==> src/rtl/pipe_arbiter_pkg.sv <==
// Shared types and constants for the two-requester PIPE arbiter.
package pipe_pkg;

    localparam int DW        = 6;
    localparam int OW        = 27;
    localparam int PIPE_LAT  = 4;
    localparam int TAG_DEPTH = PIPE_LAT + 1;
    localparam int BLANK_W   = $clog2(TAG_DEPTH + 1);

    typedef enum logic [1:0] {
        MODE_MUL2 = 2'b00,
        MODE_ADD  = 2'b01,
        MODE_MUL4 = 2'b10,
        MODE_BAD  = 2'b11
    } mode_t;

    typedef enum logic {
        ID_A = 1'b0,
        ID_B = 1'b1
    } req_id_t;

    typedef struct packed {
        logic    live;
        req_id_t id;
        logic    err;
    } tag_t;

    typedef struct packed {
        logic [DW-1:0] in1;
        logic [DW-1:0] in2;
        logic [DW-1:0] in3;
        logic [DW-1:0] in4;
        mode_t         mode;
    } op_t;

    function automatic logic is_bad_mode(mode_t m);
        return m == MODE_BAD;
    endfunction

endpackage

==> src/rtl/pipe_arbiter_if.sv <==
// Requester, PIPE and response signals of the arbiter; slave is the arbiter's view.
interface pipe_arbiter_if;

    logic                    a_valid;
    logic                    a_ready;
    logic [pipe_pkg::DW-1:0] a_in1;
    logic [pipe_pkg::DW-1:0] a_in2;
    logic [pipe_pkg::DW-1:0] a_in3;
    logic [pipe_pkg::DW-1:0] a_in4;
    logic [1:0]              a_mode;

    logic                    b_valid;
    logic                    b_ready;
    logic [pipe_pkg::DW-1:0] b_in1;
    logic [pipe_pkg::DW-1:0] b_in2;
    logic [pipe_pkg::DW-1:0] b_in3;
    logic [pipe_pkg::DW-1:0] b_in4;
    logic [1:0]              b_mode;

    logic                    pipe_in_valid;
    logic [pipe_pkg::DW-1:0] pipe_in1;
    logic [pipe_pkg::DW-1:0] pipe_in2;
    logic [pipe_pkg::DW-1:0] pipe_in3;
    logic [pipe_pkg::DW-1:0] pipe_in4;
    logic [1:0]              pipe_mode;
    logic                    pipe_out_valid;
    logic [pipe_pkg::OW-1:0] pipe_out_value;

    logic                    a_rsp_valid;
    logic                    b_rsp_valid;
    logic [pipe_pkg::OW-1:0] rsp_value;
    logic                    rsp_err;
    logic                    seq_err;

    modport slave (
        input  a_valid, a_in1, a_in2, a_in3, a_in4, a_mode,
        input  b_valid, b_in1, b_in2, b_in3, b_in4, b_mode,
        input  pipe_out_valid, pipe_out_value,
        output a_ready, b_ready,
        output pipe_in_valid, pipe_in1, pipe_in2, pipe_in3, pipe_in4, pipe_mode,
        output a_rsp_valid, b_rsp_valid, rsp_value, rsp_err, seq_err
    );

    modport master (
        output a_valid, a_in1, a_in2, a_in3, a_in4, a_mode,
        output b_valid, b_in1, b_in2, b_in3, b_in4, b_mode,
        output pipe_out_valid, pipe_out_value,
        input  a_ready, b_ready,
        input  pipe_in_valid, pipe_in1, pipe_in2, pipe_in3, pipe_in4, pipe_mode,
        input  a_rsp_valid, b_rsp_valid, rsp_value, rsp_err, seq_err
    );

endinterface

==> src/rtl/pipe_arbiter_rr_arb2.sv <==
// Two-way round-robin arbiter; the pointer names who wins the next tie.
module pipe_rr_arb2 (
    input  logic clk,
    input  logic rst,
    input  logic req_a,
    input  logic req_b,
    output logic gnt_a,
    output logic gnt_b
);

    logic prio_b;

    always_comb begin
        gnt_a = 1'b0;
        gnt_b = 1'b0;
        if (!rst) begin
            if (req_a && (!req_b || !prio_b)) begin
                gnt_a = 1'b1;
            end else if (req_b) begin
                gnt_b = 1'b1;
            end
        end
    end

    // Pointer only moves on a grant, handing priority to the other side.
    always_ff @(posedge clk or posedge rst) begin
        if (rst) begin
            prio_b <= 1'b0;
        end else if (gnt_a) begin
            prio_b <= 1'b1;
        end else if (gnt_b) begin
            prio_b <= 1'b0;
        end
    end

endmodule

==> src/rtl/pipe_arbiter.sv <==
// Shares one PIPE datapath between requesters A and B, routing results back by tag.
module pipe_arbiter
    import pipe_pkg::*;
(
    input  logic          clk,
    input  logic          rst,
    pipe_arbiter_if.slave bus
);

    logic gnt_a;
    logic gnt_b;
    logic gnt;
    logic sel_bad;

    op_t op_a;
    op_t op_b;
    op_t op_sel;

    logic issue_valid;
    op_t  issue_op;

    tag_t tag_q [TAG_DEPTH];
    tag_t tag_new;
    tag_t head;
    logic head_ok;

    logic [BLANK_W-1:0] blank_q;
    logic               mismatch;

    logic          a_rsp_q;
    logic          b_rsp_q;
    logic [OW-1:0] rsp_value_q;
    logic          rsp_err_q;
    logic          seq_err_q;

    pipe_rr_arb2 u_arb (
        .clk   (clk),
        .rst   (rst),
        .req_a (bus.a_valid),
        .req_b (bus.b_valid),
        .gnt_a (gnt_a),
        .gnt_b (gnt_b)
    );

    assign bus.a_ready = gnt_a;
    assign bus.b_ready = gnt_b;
    assign gnt         = gnt_a | gnt_b;

    always_comb begin
        op_a = '{in1: bus.a_in1, in2: bus.a_in2, in3: bus.a_in3, in4: bus.a_in4,
                 mode: mode_t'(bus.a_mode)};
        op_b = '{in1: bus.b_in1, in2: bus.b_in2, in3: bus.b_in3, in4: bus.b_in4,
                 mode: mode_t'(bus.b_mode)};
        op_sel  = gnt_b ? op_b : op_a;
        sel_bad = is_bad_mode(op_sel.mode);
    end

    // Unsupported ops never reach PIPE; operands hold when nothing issues.
    always_ff @(posedge clk or posedge rst) begin
        if (rst) begin
            issue_valid <= 1'b0;
            issue_op    <= '0;
        end else begin
            issue_valid <= gnt & ~sel_bad;
            if (gnt && !sel_bad) begin
                issue_op <= op_sel;
            end
        end
    end

    assign bus.pipe_in_valid = issue_valid;
    assign bus.pipe_in1      = issue_op.in1;
    assign bus.pipe_in2      = issue_op.in2;
    assign bus.pipe_in3      = issue_op.in3;
    assign bus.pipe_in4      = issue_op.in4;
    assign bus.pipe_mode     = issue_op.mode;

    always_comb begin
        tag_new = '{live: gnt, id: (gnt_b ? ID_B : ID_A), err: gnt & sel_bad};
    end

    // One stage more than PIPE_LAT covers the issue register in front of PIPE.
    always_ff @(posedge clk or posedge rst) begin
        if (rst) begin
            for (int i = 0; i < TAG_DEPTH; i++) begin
                tag_q[i] <= '0;
            end
        end else begin
            tag_q[0] <= tag_new;
            for (int i = 1; i < TAG_DEPTH; i++) begin
                tag_q[i] <= tag_q[i-1];
            end
        end
    end

    assign head     = tag_q[TAG_DEPTH-1];
    assign head_ok  = head.live & ~head.err;
    assign mismatch = head_ok ^ bus.pipe_out_valid;

    always_ff @(posedge clk or posedge rst) begin
        if (rst) begin
            blank_q <= BLANK_W'(TAG_DEPTH);
        end else if (blank_q != '0) begin
            blank_q <= blank_q - BLANK_W'(1);
        end
    end

    always_ff @(posedge clk or posedge rst) begin
        if (rst) begin
            seq_err_q <= 1'b0;
        end else if (mismatch && (blank_q == '0)) begin
            seq_err_q <= 1'b1;
        end
    end

    always_ff @(posedge clk or posedge rst) begin
        if (rst) begin
            a_rsp_q     <= 1'b0;
            b_rsp_q     <= 1'b0;
            rsp_value_q <= '0;
            rsp_err_q   <= 1'b0;
        end else begin
            a_rsp_q     <= head.live & (head.id == ID_A);
            b_rsp_q     <= head.live & (head.id == ID_B);
            rsp_value_q <= head_ok ? bus.pipe_out_value : '0;
            rsp_err_q   <= head.live & head.err;
        end
    end

    assign bus.a_rsp_valid = a_rsp_q;
    assign bus.b_rsp_valid = b_rsp_q;
    assign bus.rsp_value   = rsp_value_q;
    assign bus.rsp_err     = rsp_err_q;
    assign bus.seq_err     = seq_err_q;

endmodule

==> src/flat_wrapper.sv <==
// flat-port wrapper written by rule: the top's interface ports become plain ports
module pipe_arbiter_flat import pipe_pkg::*;
  (clk, rst, bus_a_valid, bus_a_in1, bus_a_in2, bus_a_in3, bus_a_in4, bus_a_mode, bus_b_valid, bus_b_in1, bus_b_in2, bus_b_in3, bus_b_in4, bus_b_mode, bus_pipe_out_valid, bus_pipe_out_value, bus_a_ready, bus_b_ready, bus_pipe_in_valid, bus_pipe_in1, bus_pipe_in2, bus_pipe_in3, bus_pipe_in4, bus_pipe_mode, bus_a_rsp_valid, bus_b_rsp_valid, bus_rsp_value, bus_rsp_err, bus_seq_err);
  pipe_arbiter_if bus_i ();
  input  logic clk;
  input  logic rst;
  input wire logic [$bits(bus_i.a_valid)-1:0] bus_a_valid;
  input wire logic [$bits(bus_i.a_in1)-1:0] bus_a_in1;
  input wire logic [$bits(bus_i.a_in2)-1:0] bus_a_in2;
  input wire logic [$bits(bus_i.a_in3)-1:0] bus_a_in3;
  input wire logic [$bits(bus_i.a_in4)-1:0] bus_a_in4;
  input wire logic [$bits(bus_i.a_mode)-1:0] bus_a_mode;
  input wire logic [$bits(bus_i.b_valid)-1:0] bus_b_valid;
  input wire logic [$bits(bus_i.b_in1)-1:0] bus_b_in1;
  input wire logic [$bits(bus_i.b_in2)-1:0] bus_b_in2;
  input wire logic [$bits(bus_i.b_in3)-1:0] bus_b_in3;
  input wire logic [$bits(bus_i.b_in4)-1:0] bus_b_in4;
  input wire logic [$bits(bus_i.b_mode)-1:0] bus_b_mode;
  input wire logic [$bits(bus_i.pipe_out_valid)-1:0] bus_pipe_out_valid;
  input wire logic [$bits(bus_i.pipe_out_value)-1:0] bus_pipe_out_value;
  output wire logic [$bits(bus_i.a_ready)-1:0] bus_a_ready;
  output wire logic [$bits(bus_i.b_ready)-1:0] bus_b_ready;
  output wire logic [$bits(bus_i.pipe_in_valid)-1:0] bus_pipe_in_valid;
  output wire logic [$bits(bus_i.pipe_in1)-1:0] bus_pipe_in1;
  output wire logic [$bits(bus_i.pipe_in2)-1:0] bus_pipe_in2;
  output wire logic [$bits(bus_i.pipe_in3)-1:0] bus_pipe_in3;
  output wire logic [$bits(bus_i.pipe_in4)-1:0] bus_pipe_in4;
  output wire logic [$bits(bus_i.pipe_mode)-1:0] bus_pipe_mode;
  output wire logic [$bits(bus_i.a_rsp_valid)-1:0] bus_a_rsp_valid;
  output wire logic [$bits(bus_i.b_rsp_valid)-1:0] bus_b_rsp_valid;
  output wire logic [$bits(bus_i.rsp_value)-1:0] bus_rsp_value;
  output wire logic [$bits(bus_i.rsp_err)-1:0] bus_rsp_err;
  output wire logic [$bits(bus_i.seq_err)-1:0] bus_seq_err;
  assign bus_i.a_valid = bus_a_valid;
  assign bus_i.a_in1 = bus_a_in1;
  assign bus_i.a_in2 = bus_a_in2;
  assign bus_i.a_in3 = bus_a_in3;
  assign bus_i.a_in4 = bus_a_in4;
  assign bus_i.a_mode = bus_a_mode;
  assign bus_i.b_valid = bus_b_valid;
  assign bus_i.b_in1 = bus_b_in1;
  assign bus_i.b_in2 = bus_b_in2;
  assign bus_i.b_in3 = bus_b_in3;
  assign bus_i.b_in4 = bus_b_in4;
  assign bus_i.b_mode = bus_b_mode;
  assign bus_i.pipe_out_valid = bus_pipe_out_valid;
  assign bus_i.pipe_out_value = bus_pipe_out_value;
  assign bus_a_ready = bus_i.a_ready;
  assign bus_b_ready = bus_i.b_ready;
  assign bus_pipe_in_valid = bus_i.pipe_in_valid;
  assign bus_pipe_in1 = bus_i.pipe_in1;
  assign bus_pipe_in2 = bus_i.pipe_in2;
  assign bus_pipe_in3 = bus_i.pipe_in3;
  assign bus_pipe_in4 = bus_i.pipe_in4;
  assign bus_pipe_mode = bus_i.pipe_mode;
  assign bus_a_rsp_valid = bus_i.a_rsp_valid;
  assign bus_b_rsp_valid = bus_i.b_rsp_valid;
  assign bus_rsp_value = bus_i.rsp_value;
  assign bus_rsp_err = bus_i.rsp_err;
  assign bus_seq_err = bus_i.seq_err;
  pipe_arbiter u_core (.clk(clk), .rst(rst), .bus(bus_i));
endmodule
==> config.mk <==
export PLATFORM = ihp-sg13g2
export DESIGN_NAME = pipe_arbiter_flat
export DESIGN_NICKNAME = d
export VERILOG_FILES = /design/src/rtl/pipe_arbiter_pkg.sv /design/src/rtl/pipe_arbiter_if.sv /design/src/rtl/pipe_arbiter_rr_arb2.sv /design/src/rtl/pipe_arbiter.sv /design/src/flat_wrapper.sv
export SDC_FILE = /design/constraint.sdc
export NUM_CORES = 1
export LEC_CHECK = 0
export BUFFER_PORTS_ARGS = -buffer_cell sg13g2_buf_2
export CAP_MARGIN = 10
export CORE_MARGIN = 25
export CORE_UTILIZATION = 49
export CTS_BUF_LIST = sg13g2_buf_2
export CTS_CLUSTER_SIZE = 6
export DETAILED_ROUTE_END_ITERATION = 10
export PLACE_DENSITY_LB_ADDON = 0.15
export SYNTH_ARGS = -nofsm -noshare
export SYNTH_HDL_FRONTEND = slang
export SYNTH_SLANG_ARGS = --single-unit
==> constraint.sdc <==
create_clock -name clk -period 2.8 [get_ports clk]
set_clock_uncertainty 0.2 [all_clocks]
set_input_delay 0.14 -clock clk [delete_from_list [all_inputs] [get_ports clk]]
set_output_delay 0.14 -clock clk [all_outputs]
set_load 0.1 [all_outputs]
======== After elaboration in Yosys (flattened, before gate mapping) ========
Index checks and enable logic that the tools add are counted.
storage, ports and cells
  word-level logic and storage cells ...... 61
  input bits .............................. 84
  register bits after elaboration ......... 77
  output and inout bits ................... 60
operators by class
  $add $sub $neg .......................... 1
  equality and inequality tests ........... 1
  bitwise gates (word level) .............. 11
  multiplexer cells ....................... 10
  reduce and logical (&&, ||, !) cells .... 10
operators by type and width
  kind                                              number
  2-to-1 mux 27 bit                                 1
  2-to-1 mux 26 bit                                 1
  2-to-1 mux 1 bit                                  8
  AND 1 bit                                         6
  logical AND 1 bit                                 3
  zero test 1 bit                                   3
  zero test 3 bit                                   1
  NOT 1 bit                                         3
  nonzero test 3 bit                                1
  subtractor 3 x 1 -> 3 bit, second input constant  1
  == test 2 bit, second input constant              1
  nonzero test 2 bit                                1
  logical OR 1 bit                                  1
  OR 1 bit                                          1
  bitwise XOR 1 bit                                 1

======== Longest topological paths before layout ========
Gate-level depths: netlist (run 1).
  depth in word-level cells ............... 9
  mapped depth ............................ 7

======== Hierarchy ========
A second synthesis (run 1) with hierarchy kept.
unflattened totals
  cell total of the unflattened synthesis .. 201
  area, all modules ....................... 5437.7 sq um
modules (own cells, without submodules)
  module        times used  cells each  area an instance (sq um)
  pipe_arbiter  1           192         5312.5
  pipe_rr_arb2  1           9           125.2

======== Worst setup path before layout (run 1) ========
Ideal clock, no wire load.
  kind .................................... in2out
  start ................................... input port rst
  end ..................................... output port bus_a_ready
  setup slack ............................. 0.546 ns
  cell stages on the path ................. 3
  data required time ...................... 2.460 ns
  arrival time ............................ 1.914 ns
  path through ............................ buf_4 -> inv_1 -> and2_1
on the way
  longest elaborated chain between the ends .. 1
RTL lines
  what                RTL line                    RTL
  start: declaration  flat_wrapper.sv:6           input logic rst;
  2-to-1 mux 1 bit    pipe_arbiter_rr_arb2.sv:16  if (!rst) begin
  end: declaration    flat_wrapper.sv:21          output wire logic [$bits(bus_i.a_ready)-1:0] bus_a_ready;
Every way passes these cells.

======== Worst setup path in the final report (run 1) ========
  start ................................... input port rst
  end ..................................... register u_core.issue_op (netlist bit u_core.bus.pipe_in4[1])
on the way
  longest elaborated chain between the ends .. 5
RTL lines
  what                    RTL line                    RTL
  2-to-1 mux 1 bit        pipe_arbiter_rr_arb2.sv:16
  2-to-1 mux 26 bit       pipe_arbiter.sv:54          op_sel = gnt_b ? op_b : op_a;
  == test 2 bit           pipe_arbiter_pkg.sv:37      return m == MODE_BAD;
  zero test 1 bit         pipe_arbiter.sv:65          if (gnt && !sel_bad) begin
  logical AND 1 bit       pipe_arbiter.sv:65
  end signal: assignment  pipe_arbiter.sv:66          issue_op <= op_sel;
  end: declaration        pipe_arbiter.sv:20          op_t issue_op;
Several ways; a longest one is shown, not always the timed one.
A chain may end at the register's enable or synchronous reset.

==> impl_metrics.csv, run 1 <==
group,metric,value,unit
status,status,"finished with violations",
status,violations,"fanout limit",
sta,worstMarginPinSlew,0.337,ns
floorplan,core_area,0.0107,sq mm
clock_network,clk_path_buf_depth,2,
placement,port-buffer-count,143,
setup_path,r2r_cells,7,
layout,layout_commonest_cell,"buf_2",
sta,drv_slew,0,
clock_network,clk_latency,0.31,ns
setup_path,critPathArrivalTime,2.24,ns
logic_synthesis,synthMuxAreaShare,0.165,
power_and_ir_drop,powerDensity,332,mW/mm^2
sta,hold_viol,0,
floorplan,start_util,0.509,
layout,nNetsFinal,559,
sta,setup_tns,0,ns
setup_path,path_class,"primary input to register",
setup_path,crit_path_start_kind,"primary input",
detailed_routing,vias_per_cell,5.01,
logic_synthesis,synth_cell_types,19,
layout,final_core_util,0.790,
floorplan,die_h,155,um
global_routing,grt_max_degree,17,
logic_synthesis,yosysSeqAreaShare,0.693,
global_routing,grt-ovfl-total,0,
logic_synthesis,synth-xor-area-share,0.00267,
layout,antenna_cells,0,
worst_hold_path,whs_path_depth,0,
logic_synthesis,synth.avg_cell_area,26.3,sq um
clock_network,clkTransAtPathRegs,0.06,ns
setup_path,end_kind,"register",
clock_network,ctsRootBufferMaster,"buf_2",
detailed_routing,via_count,2383,
detailed_routing,firstDrtPassIters,4,
detailed_routing,wl,13300,um
global_routing,antenna_found_initial,0,
logic_synthesis,yosys.area_share.simple,0.0954,
setup_path,slowest_stage,"dlygate4sd3_1",
power_and_ir_drop,pwr-share-comb,0.286,
power_and_ir_drop,pwr-share-seq,0.592,
power_and_ir_drop,p_int,2.02,mW
worst_hold_path,hold_start,"u_core.tag_q[3]",
power_and_ir_drop,total_power,2.81,mW
logic_synthesis,synth_comb_area_leader,"multiplexers",
power_and_ir_drop,swShare,0.280,
sta,relSlewSlack,0.866,
global_routing,grt_usage,0.0763,
floorplan,die_w,155,um
layout,final_cells,476,
clock_network,numCtsBuffers,17,
logic_synthesis,syn-cell-area,0.00544,sq mm
placement,place_hpwl,9370,um
setup_path,slowest_delay,0.39,ns
logic_synthesis,synth_compound_area_frac,0.0160,
floorplan,dieArea,0.0241,sq mm
layout,layout_common_cells,"160 x buf_2, 91 x dlygate4sd3_1, 77 x dfrbpq_1, 44 x mux2_1, 32 x and2_1",
detailed_routing,drc,0,
run,cap_violations,0,
placement,placed_cells,365,
power_and_ir_drop,power.net_switching,787,uW
setup_path,r2r-end,"u_core.bus.pipe_in4[1]",
sta,fin_crit_sh,0.798,
clock_network,cts-htree-levels,4,
sta,drv_fanout,1,
sta,setup_violations,0,
placement,place_congestion,0.598,
setup_path,worstPathMaxFanout,8,
setup_path,rr_startpoint,"u_core.u_arb.prio_b",
setup_path,crit_required,2.80,ns
detailed_routing,wl_metal4,247,um
sta,rsz0062_at_grt,"no",
clock_network,cts_resized,0,
logic_synthesis,synthCells,207,
sta,clock.fmax,0.447,GHz
floorplan,tap_cells,0,
detailed_routing,drt-initial-drc-count,131,
logic_synthesis,syn_nets,291,
clock_network,cts_tree,"done",
worst_hold_path,min_path_type,"register to register",
detailed_routing,ant_nets,0,
layout,syn2layout_area_growth,55.2,%
power_and_ir_drop,leakage,224,nW
floorplan,num_rows,27,
logic_synthesis,yosysWarnings,1,
power_and_ir_drop,vdd_ir_drop_max,0.00448,V
sta,post-route-min-period,2.23,ns
setup_path,path_cells,"dlygate4sd3_1 > buf_2 > nand2b_1 > nor2b_1 > buf_1 > buf_1 > mux2_1 > dlygate4sd3_1 > mux2_1",
global_routing,first_global_vias,2567,
power_and_ir_drop,clock_power_share,0.122,
detailed_routing,metal3_length,5130,um
layout,layout-drive-gt1-share,0.351,
worst_hold_path,hold_end,"u_core.head[0]",
detailed_routing,wl_per_cell,27.9,um
detailed_routing,metal2_length,7890,um
floorplan,ios,144,
setup_path,reg2reg_slack,0.61,ns
logic_synthesis,ys_ff_latch,77,
clock_network,clock_sinks,77,
global_routing,grt_pass1_wl,19700,um
-- stage by stage --
stage	hold WS, ns	setup slack [ns]	instance area [sq um]
after floorplan	-0.0164	0.546	5440
final	0.00000466	0.565	8440
after CTS	0.00203	0.630	8440
after global placement	-0.0157	1.07	6780
after global routing	0.00854	0.457	8440
after detailed placement	-0.0158	1.03	6780
-- layer usage --
layer	part of all wire	vias up	track usage
Metal1	-	1287	-
Metal2	0.59	1060	0.208
Metal3	0.39	36	0.106
Metal4	0.019	0	0.00342
Metal5	0	-	0
-- area by class of cell --
cell class	instances	area, sq um
Inverter	4	21.8
Fill cell	392	2240
Clock buffer	17	154
Multi-Input combinational cell	117	1520
Timing Repair Buffer	258	2960
Sequential cell	77	3770
Clock inverter	3	16.3
-- worst max-delay path, delay by kind of cell --
family / cells / cell delay, ns
buffers and inverters: 5 / 1.35
multiplexers: 2 / 0.33
AND/OR/NAND/NOR: 2 / 0.40
-- logic make-up after synthesis --
| group | count (synthesis) |
|---|---|
| buffers and inverters | 13 |
| flip-flops | 77 |
| XOR/XNOR | 1 |
| multiplexers | 49 |
| AO/OA/AOI/OAI | 8 |
| AND/OR/NAND/NOR | 59 |
-- flip-flops by register name, summed over array words and instances, names as in the netlist --
name / count
u_core.bus.rsp_value: 27
u_core.tag_q: 12
u_core.bus.pipe_in1: 6
u_core.bus.pipe_in2: 6
u_core.bus.pipe_in3: 6
u_core.bus.pipe_in4: 6
u_core.blank_q: 3
u_core.head: 3
u_core.bus.pipe_mode: 2
u_core.bus.a_rsp_valid: 1
u_core.bus.b_rsp_valid: 1
u_core.bus.pipe_in_valid: 1
u_core.bus.rsp_err: 1
u_core.bus.seq_err: 1
u_core.u_arb.prio_b: 1
-- worst max-delay path by stage --
stage,depth (start not counted),slack (ns),endpoint,startpoint
after floorplan,3,0.55,bus_a_ready,rst
after global placement,6,1.07,u_core.bus.pipe_in2[4],u_core.u_arb.prio_b
after detailed placement,6,1.03,u_core.bus.pipe_in3[1],u_core.u_arb.prio_b
after CTS,9,0.63,u_core.bus.pipe_in3[1],bus_a_valid
after global routing,9,0.46,u_core.bus.pipe_in3[2],rst
final,9,0.57,u_core.bus.pipe_in4[1],rst
-- power by group through the flow --
| stage | Sequential [mW] | Combinational [mW] | Clock, mW |
|---|---|---|---|
| after floorplan | 2.08 | 0.149 | 0 |
| final | 1.66 | 0.802 | 0.343 |
| after CTS | 1.66 | 0.798 | 0.351 |
| after global routing | 1.67 | 0.834 | 0.396 |
| after global placement | 1.68 | 0.699 | 0 |
| after detailed placement | 1.68 | 0.702 | 0 |
-- cells in the mapped netlist, drive strengths merged --
| cell type | instances | area share |
|---|---|---|
| nand4 | 1 | 0.0020 |
| a221oi | 1 | 0.0027 |
| xor2 | 1 | 0.0027 |
| a21oi | 1 | 0.0027 |
| o21ai | 4 | 0.0067 |
| inv | 4 | 0.0040 |
| a22oi | 2 | 0.0040 |
| nand2 | 6 | 0.0080 |
| and2 | 32 | 0.053 |
| mux2 | 49 | 0.17 |
| buf | 9 | 0.023 |
| dfrbpq | 77 | 0.69 |
| nor2 | 7 | 0.0093 |
| nand2b | 4 | 0.0077 |
| nor2b | 9 | 0.015 |
-- repair_timing --
item                                   4_1_cts  5_1_grt
hold buffers                                91        0
setup buffers                                0        0
endpoints found under the hold margin       61        0
Note: power is estimated with default switching activity, not from simulation.
==> run 2, diff against run 1 <==
==> constraint.sdc (replaced) <==
create_clock -name clk -period 2.13 [get_ports clk]
set_clock_uncertainty 0.2 [all_clocks]
set_input_delay 0.1065 -clock clk [delete_from_list [all_inputs] [get_ports clk]]
set_output_delay 0.1065 -clock clk [all_outputs]
set_load 0.1 [all_outputs]
==> run 2 against run 1 <==
The flow finishes with violations (hold timing, fanout limit). Sequential power is 32% higher. Sequential cell count stayed put. Combinational power is 31% higher. Core utilization is 0.068 points higher. Final cell count is 0.42% higher. Hold slack worse by 0.0017 ns. Die area stayed put. Non-clock buffer count is 2 higher. Count of clock-buffer cells in the layout stayed put. Total power is 32% higher. First-iteration DRC count is 29% higher. Clock power is 32% higher. Critical path type is now register to register. Largest cell class unchanged. Largest power group unchanged. Highest routed layer unchanged.
==> impl_metrics.csv, run 2 (synthesis results as in run 1) <==
group,metric,value,unit
clock_network,clkTransAtPathRegs,0.07,ns
run,cap_violations,0,
layout,syn2layout_area_growth,55.3,%
sta,drv_slew,0,
sta,setup_tns,0,ns
layout,antenna_cells,0,
setup_path,slowest_stage,"dlygate4sd3_1",
sta,drv_fanout,1,
floorplan,start_util,0.509,
layout,nNetsFinal,561,
placement,port-buffer-count,143,
setup_path,crit_required,2.14,ns
detailed_routing,via_count,2432,
global_routing,grt-ovfl-total,0,
placement,place_hpwl,9640,um
detailed_routing,wl,13900,um
worst_hold_path,min_path_type,"register to register",
setup_path,end_kind,"register",
floorplan,die_w,155,um
sta,post-route-min-period,2.02,ns
detailed_routing,wl_per_cell,29.1,um
global_routing,grt_pass1_wl,20200,um
power_and_ir_drop,total_power,3.69,mW
setup_path,worstPathMaxFanout,8,
clock_network,clock_sinks,77,
clock_network,numCtsBuffers,17,
detailed_routing,firstDrtPassIters,4,
detailed_routing,vias_per_cell,5.09,
setup_path,path_cells,"nand2b_2 > nor2b_1 > buf_1 > buf_1 > mux2_1 > dlygate4sd3_1 > mux2_1",
global_routing,grt_max_degree,17,
global_routing,first_global_vias,2640,
floorplan,ios,144,
global_routing,grt_usage,0.0788,
floorplan,core_area,0.0107,sq mm
setup_path,cp.depth,7,
setup_path,crit_buf_inv,3,
layout,layout_commonest_cell,"buf_2",
sta,setup_violations,0,
power_and_ir_drop,vdd_ir_drop_max,0.00408,V
clock_network,clk_path_buf_depth,2,
power_and_ir_drop,powerDensity,437,mW/mm^2
sta,fin_crit_sh,0.946,
setup_path,cpLargestDelayFamily,"buffers and inverters",
detailed_routing,drc,0,
detailed_routing,ant_nets,0,
status,violations,"hold timing, fanout limit",
setup_path,slowest_delay,0.39,ns
sta,clock.fmax,0.496,GHz
sta,rsz0062_at_grt,"no",
placement,placed_cells,368,
clock_network,cts-htree-levels,4,
worst_hold_path,whs_path_depth,0,
layout,layout-drive-gt1-share,0.351,
placement,place_congestion,0.603,
layout,final_cells,478,
layout,layout_common_cells,"160 x buf_2, 90 x dlygate4sd3_1, 77 x dfrbpq_1, 44 x mux2_1, 32 x and2_1",
power_and_ir_drop,leakage,224,nW
layout,largest_register_ffs,27,
floorplan,dieArea,0.0241,sq mm
clock_network,ctsRootBufferMaster,"buf_2",
clock_network,cts_resized,0,
setup_path,path_class,"register to register",
detailed_routing,drt-initial-drc-count,169,
clock_network,cts_tree,"done",
global_routing,antenna_found_initial,0,
floorplan,num_rows,27,
status,status,"finished with violations",
sta,relSlewSlack,0.907,
clock_network,clk_latency,0.32,ns
setup_path,critPathArrivalTime,2.03,ns
sta,whs,-0.00167,ns
floorplan,die_h,155,um
setup_path,r2r_cells,7,
floorplan,tap_cells,0,
sta,worstMarginPinSlew,0.233,ns
setup_path,crit_path_start_kind,"register",
sta,hold_viol,1,
==> run 2: cell types whose count changed in the layout (fill, tap and decap cells not counted), sizes merged <==
cell / before / now
buf: 184 / 187
dlygate4sd3: 91 / 90
==> run 2: worst paths after layout <==
check                                         start                     end  slack, ns
worst max-delay path            u_core.u_arb.prio_b  u_core.bus.pipe_in3[3]       0.11
worst min-delay path               u_core.tag_q[12]         u_core.tag_q[9]     -0.002
worst max register to register  u_core.u_arb.prio_b  u_core.bus.pipe_in3[3]       0.11
worst min register to register     u_core.tag_q[12]         u_core.tag_q[9]     -0.002
max in group asynchronous                       rst        u_core.tag_q[13]       0.93
min in group asynchronous                       rst  u_core.bus.pipe_in4[5]       0.28
==> run 2: cell type report <==
type,count,area (sq um)
inverters,4,23.6
repair buffers,260,2960
multi-input cells,117,1520
clock buffers,17,154
flip-flops and latches,77,3770
fillers,387,2230
clock inverters,3,16.3
==> run 2: power breakdown <==
part | switching [mW] | internal, mW
sequential | 0.0494 | 2.14
clock | 0.293 | 0.159
combinational | 0.695 | 0.359
total | 1.04 | 2.66
==> run 2: what timing repair did <==
action / in CTS / in global routing
setup buffers: 0 / 0
endpoints found under the setup margin: 0 / 0
hold endpoints to repair: 67 / 0
hold buffers: 90 / 0
==> run 2: stage by stage <==
stage                     area [sq um]  setup slack (ns)  utilization
after floorplan                   5440             0.562            -
after global placement            6810             0.616        0.637
after detailed placement          6810             0.530        0.637
after CTS                         8450             0.152        0.791
after global routing              8450            0.0269        0.791
final                             8450             0.114        0.791
==> run 2: layer usage <==
| metal | up-vias | global-route usage | wire length, um |
|---|---|---|---|
| Metal2 | 1106 | 0.221 | 8560 |
| Metal3 | 35 | 0.107 | 5230 |
| Metal5 | - | 0 | 0 |
| Metal1 | 1291 | - | - |
| Metal4 | 0 | 0 | 142 |
==> run 3, diff against run 2 <==
--- a/config.mk
+++ b/config.mk
@@ -8,8 +8,7 @@
 export BUFFER_PORTS_ARGS = -buffer_cell sg13g2_buf_2
 export CAP_MARGIN = 10
 export CORE_MARGIN = 25
-export CORE_UTILIZATION = 49
-export CTS_BUF_LIST = sg13g2_buf_2
+export CORE_UTILIZATION = 48
 export CTS_CLUSTER_SIZE = 6
 export DETAILED_ROUTE_END_ITERATION = 10
 export PLACE_DENSITY_LB_ADDON = 0.15
==> run 3 against run 2 <==
The flow finishes with violations (fanout limit). Clock power grew 110%. Final cell count grew 1.9%. Hold slack gained 0.0049 ns. Sequential cell count is the same. Setup slack gained 0.028 ns. Global-route usage grew 0.56 points. Register-to-register slack gained 0.04 ns. Critical path depth grew 2. Highest routed layer unchanged. Count of clock-buffer cells in the layout is the same. Via count grew 2.3%. Fmax grew 1.4%. Non-clock buffer count grew 9.
==> impl_metrics.csv, run 3 (synthesis results as in run 1) <==
group,metric,value,unit
status,status,"finished with violations",
status,violations,"fanout limit",
floorplan,die_h,156,um
setup_path,crit_required,2.14,ns
sta,relSlewSlack,0.868,
layout,largest_register_ffs,27,
clock_network,clock_sinks,77,
sta,drv_slew,0,
detailed_routing,wl_metal4,405,um
sta,clock.fmax,0.503,GHz
floorplan,ios,144,
power_and_ir_drop,clock_power_share,0.221,
power_and_ir_drop,leakage,218,nW
layout,layout_commonest_cell,"buf_2",
detailed_routing,metal2_length,9010,um
clock_network,clk_latency,0.33,ns
global_routing,grt_usage,0.0844,
detailed_routing,drt-initial-drc-count,150,
layout,final-seq-area,0.00377,sq mm
layout,syn2layout_area_growth,62.9,%
sta,fin_crit_sh,0.933,
run,cap_violations,0,
clock_network,ctsRootBufferMaster,"buf_4",
detailed_routing,highest_layer,"Metal4",
power_and_ir_drop,p_int,3.09,mW
clock_network,cts_tree,"done",
setup_path,reg2reg_slack,0.15,ns
sta,worstMarginPinSlew,0.331,ns
global_routing,grt-ovfl-total,0,
sta,rsz0062_at_grt,"no",
placement,port-buffer-count,143,
clock_network,clkTransAtPathRegs,0.03,ns
detailed_routing,firstDrtPassIters,4,
clock_network,cts_setup_buffers,0,
sta,drv_fanout,1,
setup_path,r2r-end,"u_core.bus.pipe_in2[0]",
global_routing,antenna_found_initial,0,
layout,antenna_cells,0,
layout,fillers,351,
placement,placed_cell_area,0.00680,sq mm
clock_network,numCtsBuffers,17,
global_routing,grt_pass1_wl,21800,um
global_routing,first_global_vias,2695,
power_and_ir_drop,vdd_ir_drop_max,0.00543,V
worst_hold_path,min_path_type,"register to register",
setup_path,crit_path_start_kind,"primary input",
clock_network,cts-htree-levels,4,
detailed_routing,via_count,2488,
worst_hold_path,hold_end,"u_core.tag_q[7]",
detailed_routing,drc,0,
floorplan,core_area,0.0108,sq mm
floorplan,num_rows,27,
detailed_routing,ant_nets,0,
power_and_ir_drop,power.net_switching,1.11,mW
floorplan,die_w,156,um
clock_network,clk_path_buf_depth,2,
worst_hold_path,hold_start,"u_core.tag_q[10]",
setup_path,end_kind,"register",
worst_hold_path,whs_path_depth,0,
sta,post-route-min-period,1.99,ns
setup_path,critPathArrivalTime,2.00,ns
setup_path,worstPathMaxFanout,8,
floorplan,dieArea,0.0245,sq mm
layout,fin_area,0.00886,sq mm
floorplan,tap_cells,0,
power_and_ir_drop,powerDensity,474,mW/mm^2
detailed_routing,wl,14700,um
layout,nNetsFinal,570,
sta,setup_tns,0,ns
detailed_routing,wl_per_cell,30.2,um
sta,hold_viol,0,
global_routing,grt_max_degree,17,
floorplan,start_util,0.505,
placement,place_congestion,0.617,
placement,place_hpwl,9840,um
power_and_ir_drop,swShare,0.264,
layout,multi_input_area,0.00152,sq mm
power_and_ir_drop,pwr-share-comb,0.256,
setup_path,path_class,"primary input to register",
power_and_ir_drop,total_power,4.20,mW
setup_path,r2r_cells,7,
setup_path,rr_startpoint,"u_core.u_arb.prio_b",
sta,setup_violations,0,
layout,layout_common_cells,"145 x buf_2, 101 x dlygate4sd3_1, 77 x dfrbpq_1, 44 x mux2_1, 32 x and2_1",
power_and_ir_drop,pwr-share-seq,0.523,
detailed_routing,metal3_length,5310,um
layout,layout-drive-gt1-share,0.351,
detailed_routing,vias_per_cell,5.11,
[run 3: changes by cell type in the layout (fill, tap and decap cells not counted)]
cell	before	now
buf_2	160	145
buf_8	0	16
buf_1	27	22
buf_4	0	2
dlygate4sd3_1	90	101
[run 3: area by class of cell]
cell class,instances,area share
Sequential cell,77,0.426
Timing Repair Buffer,269,0.354
Multi-Input combinational cell,117,0.171
Clock buffer,17,0.0442
Inverter,4,0.00266
Clock inverter,3,0.00184
[run 3: worst max path at each step]
stage	from	to	slack [ns]	cells after the start
final	bus_b_valid	u_core.bus.pipe_in2[0]	0.14	9
after global routing	bus_b_valid	u_core.bus.pipe_in2[0]	0.03	9
after CTS	u_core.u_arb.prio_b	u_core.bus.pipe_in1[5]	0.20	6
after detailed placement	u_core.u_arb.prio_b	u_core.bus.pipe_in1[5]	0.57	5
after global placement	u_core.u_arb.prio_b	u_core.bus.pipe_in1[5]	0.61	5
after floorplan	rst	bus_a_ready	0.56	3
[run 3: through the flow]
step	worst slack [ns]	std cells	util	hold WS [ns]
after floorplan	0.562	207	-	-0.0164
final	0.143	487	0.822	0.00322
after CTS	0.197	487	0.822	0.00119
after detailed placement	0.570	366	0.631	-0.0158
after global routing	0.0342	487	0.822	0.0142
after global placement	0.609	366	0.631	-0.0161
[run 3: per-layer routing]
| metal | vias to the layer above | track usage |
|---|---|---|
| Metal5 | - | 0 |
| Metal3 | 51 | 0.107 |
| Metal4 | 0 | 0.00302 |
| Metal2 | 1120 | 0.245 |
| Metal1 | 1317 | - |
[run 3: worst max-delay path, cell delays in order]
cell,delay [ns]
dlygate4sd3_1,0.36
buf_2,0.11
nand2b_1,0.09
nor2b_1,0.28
buf_1,0.17
buf_2,0.16
mux2_1,0.19
dlygate4sd3_1,0.40
mux2_1,0.11
[run 3: what timing repair did]
item | in CTS | in global routing
hold buffers | 101 | 0
resized for setup | 0 | 0
setup endpoints to repair | 0 | 0
hold endpoints to repair | 72 | 0
[run 3: power by group through the flow]
stage	registers, mW	clock network [mW]	logic [mW]
2_1_floorplan	2.73	0	0.195
3_3_place_gp	2.21	0	0.922
3_5_place_dp	2.22	0	0.927
4_1_cts	2.20	0.948	1.07
5_1_grt	2.21	1.01	1.12
6_report	2.20	0.929	1.07
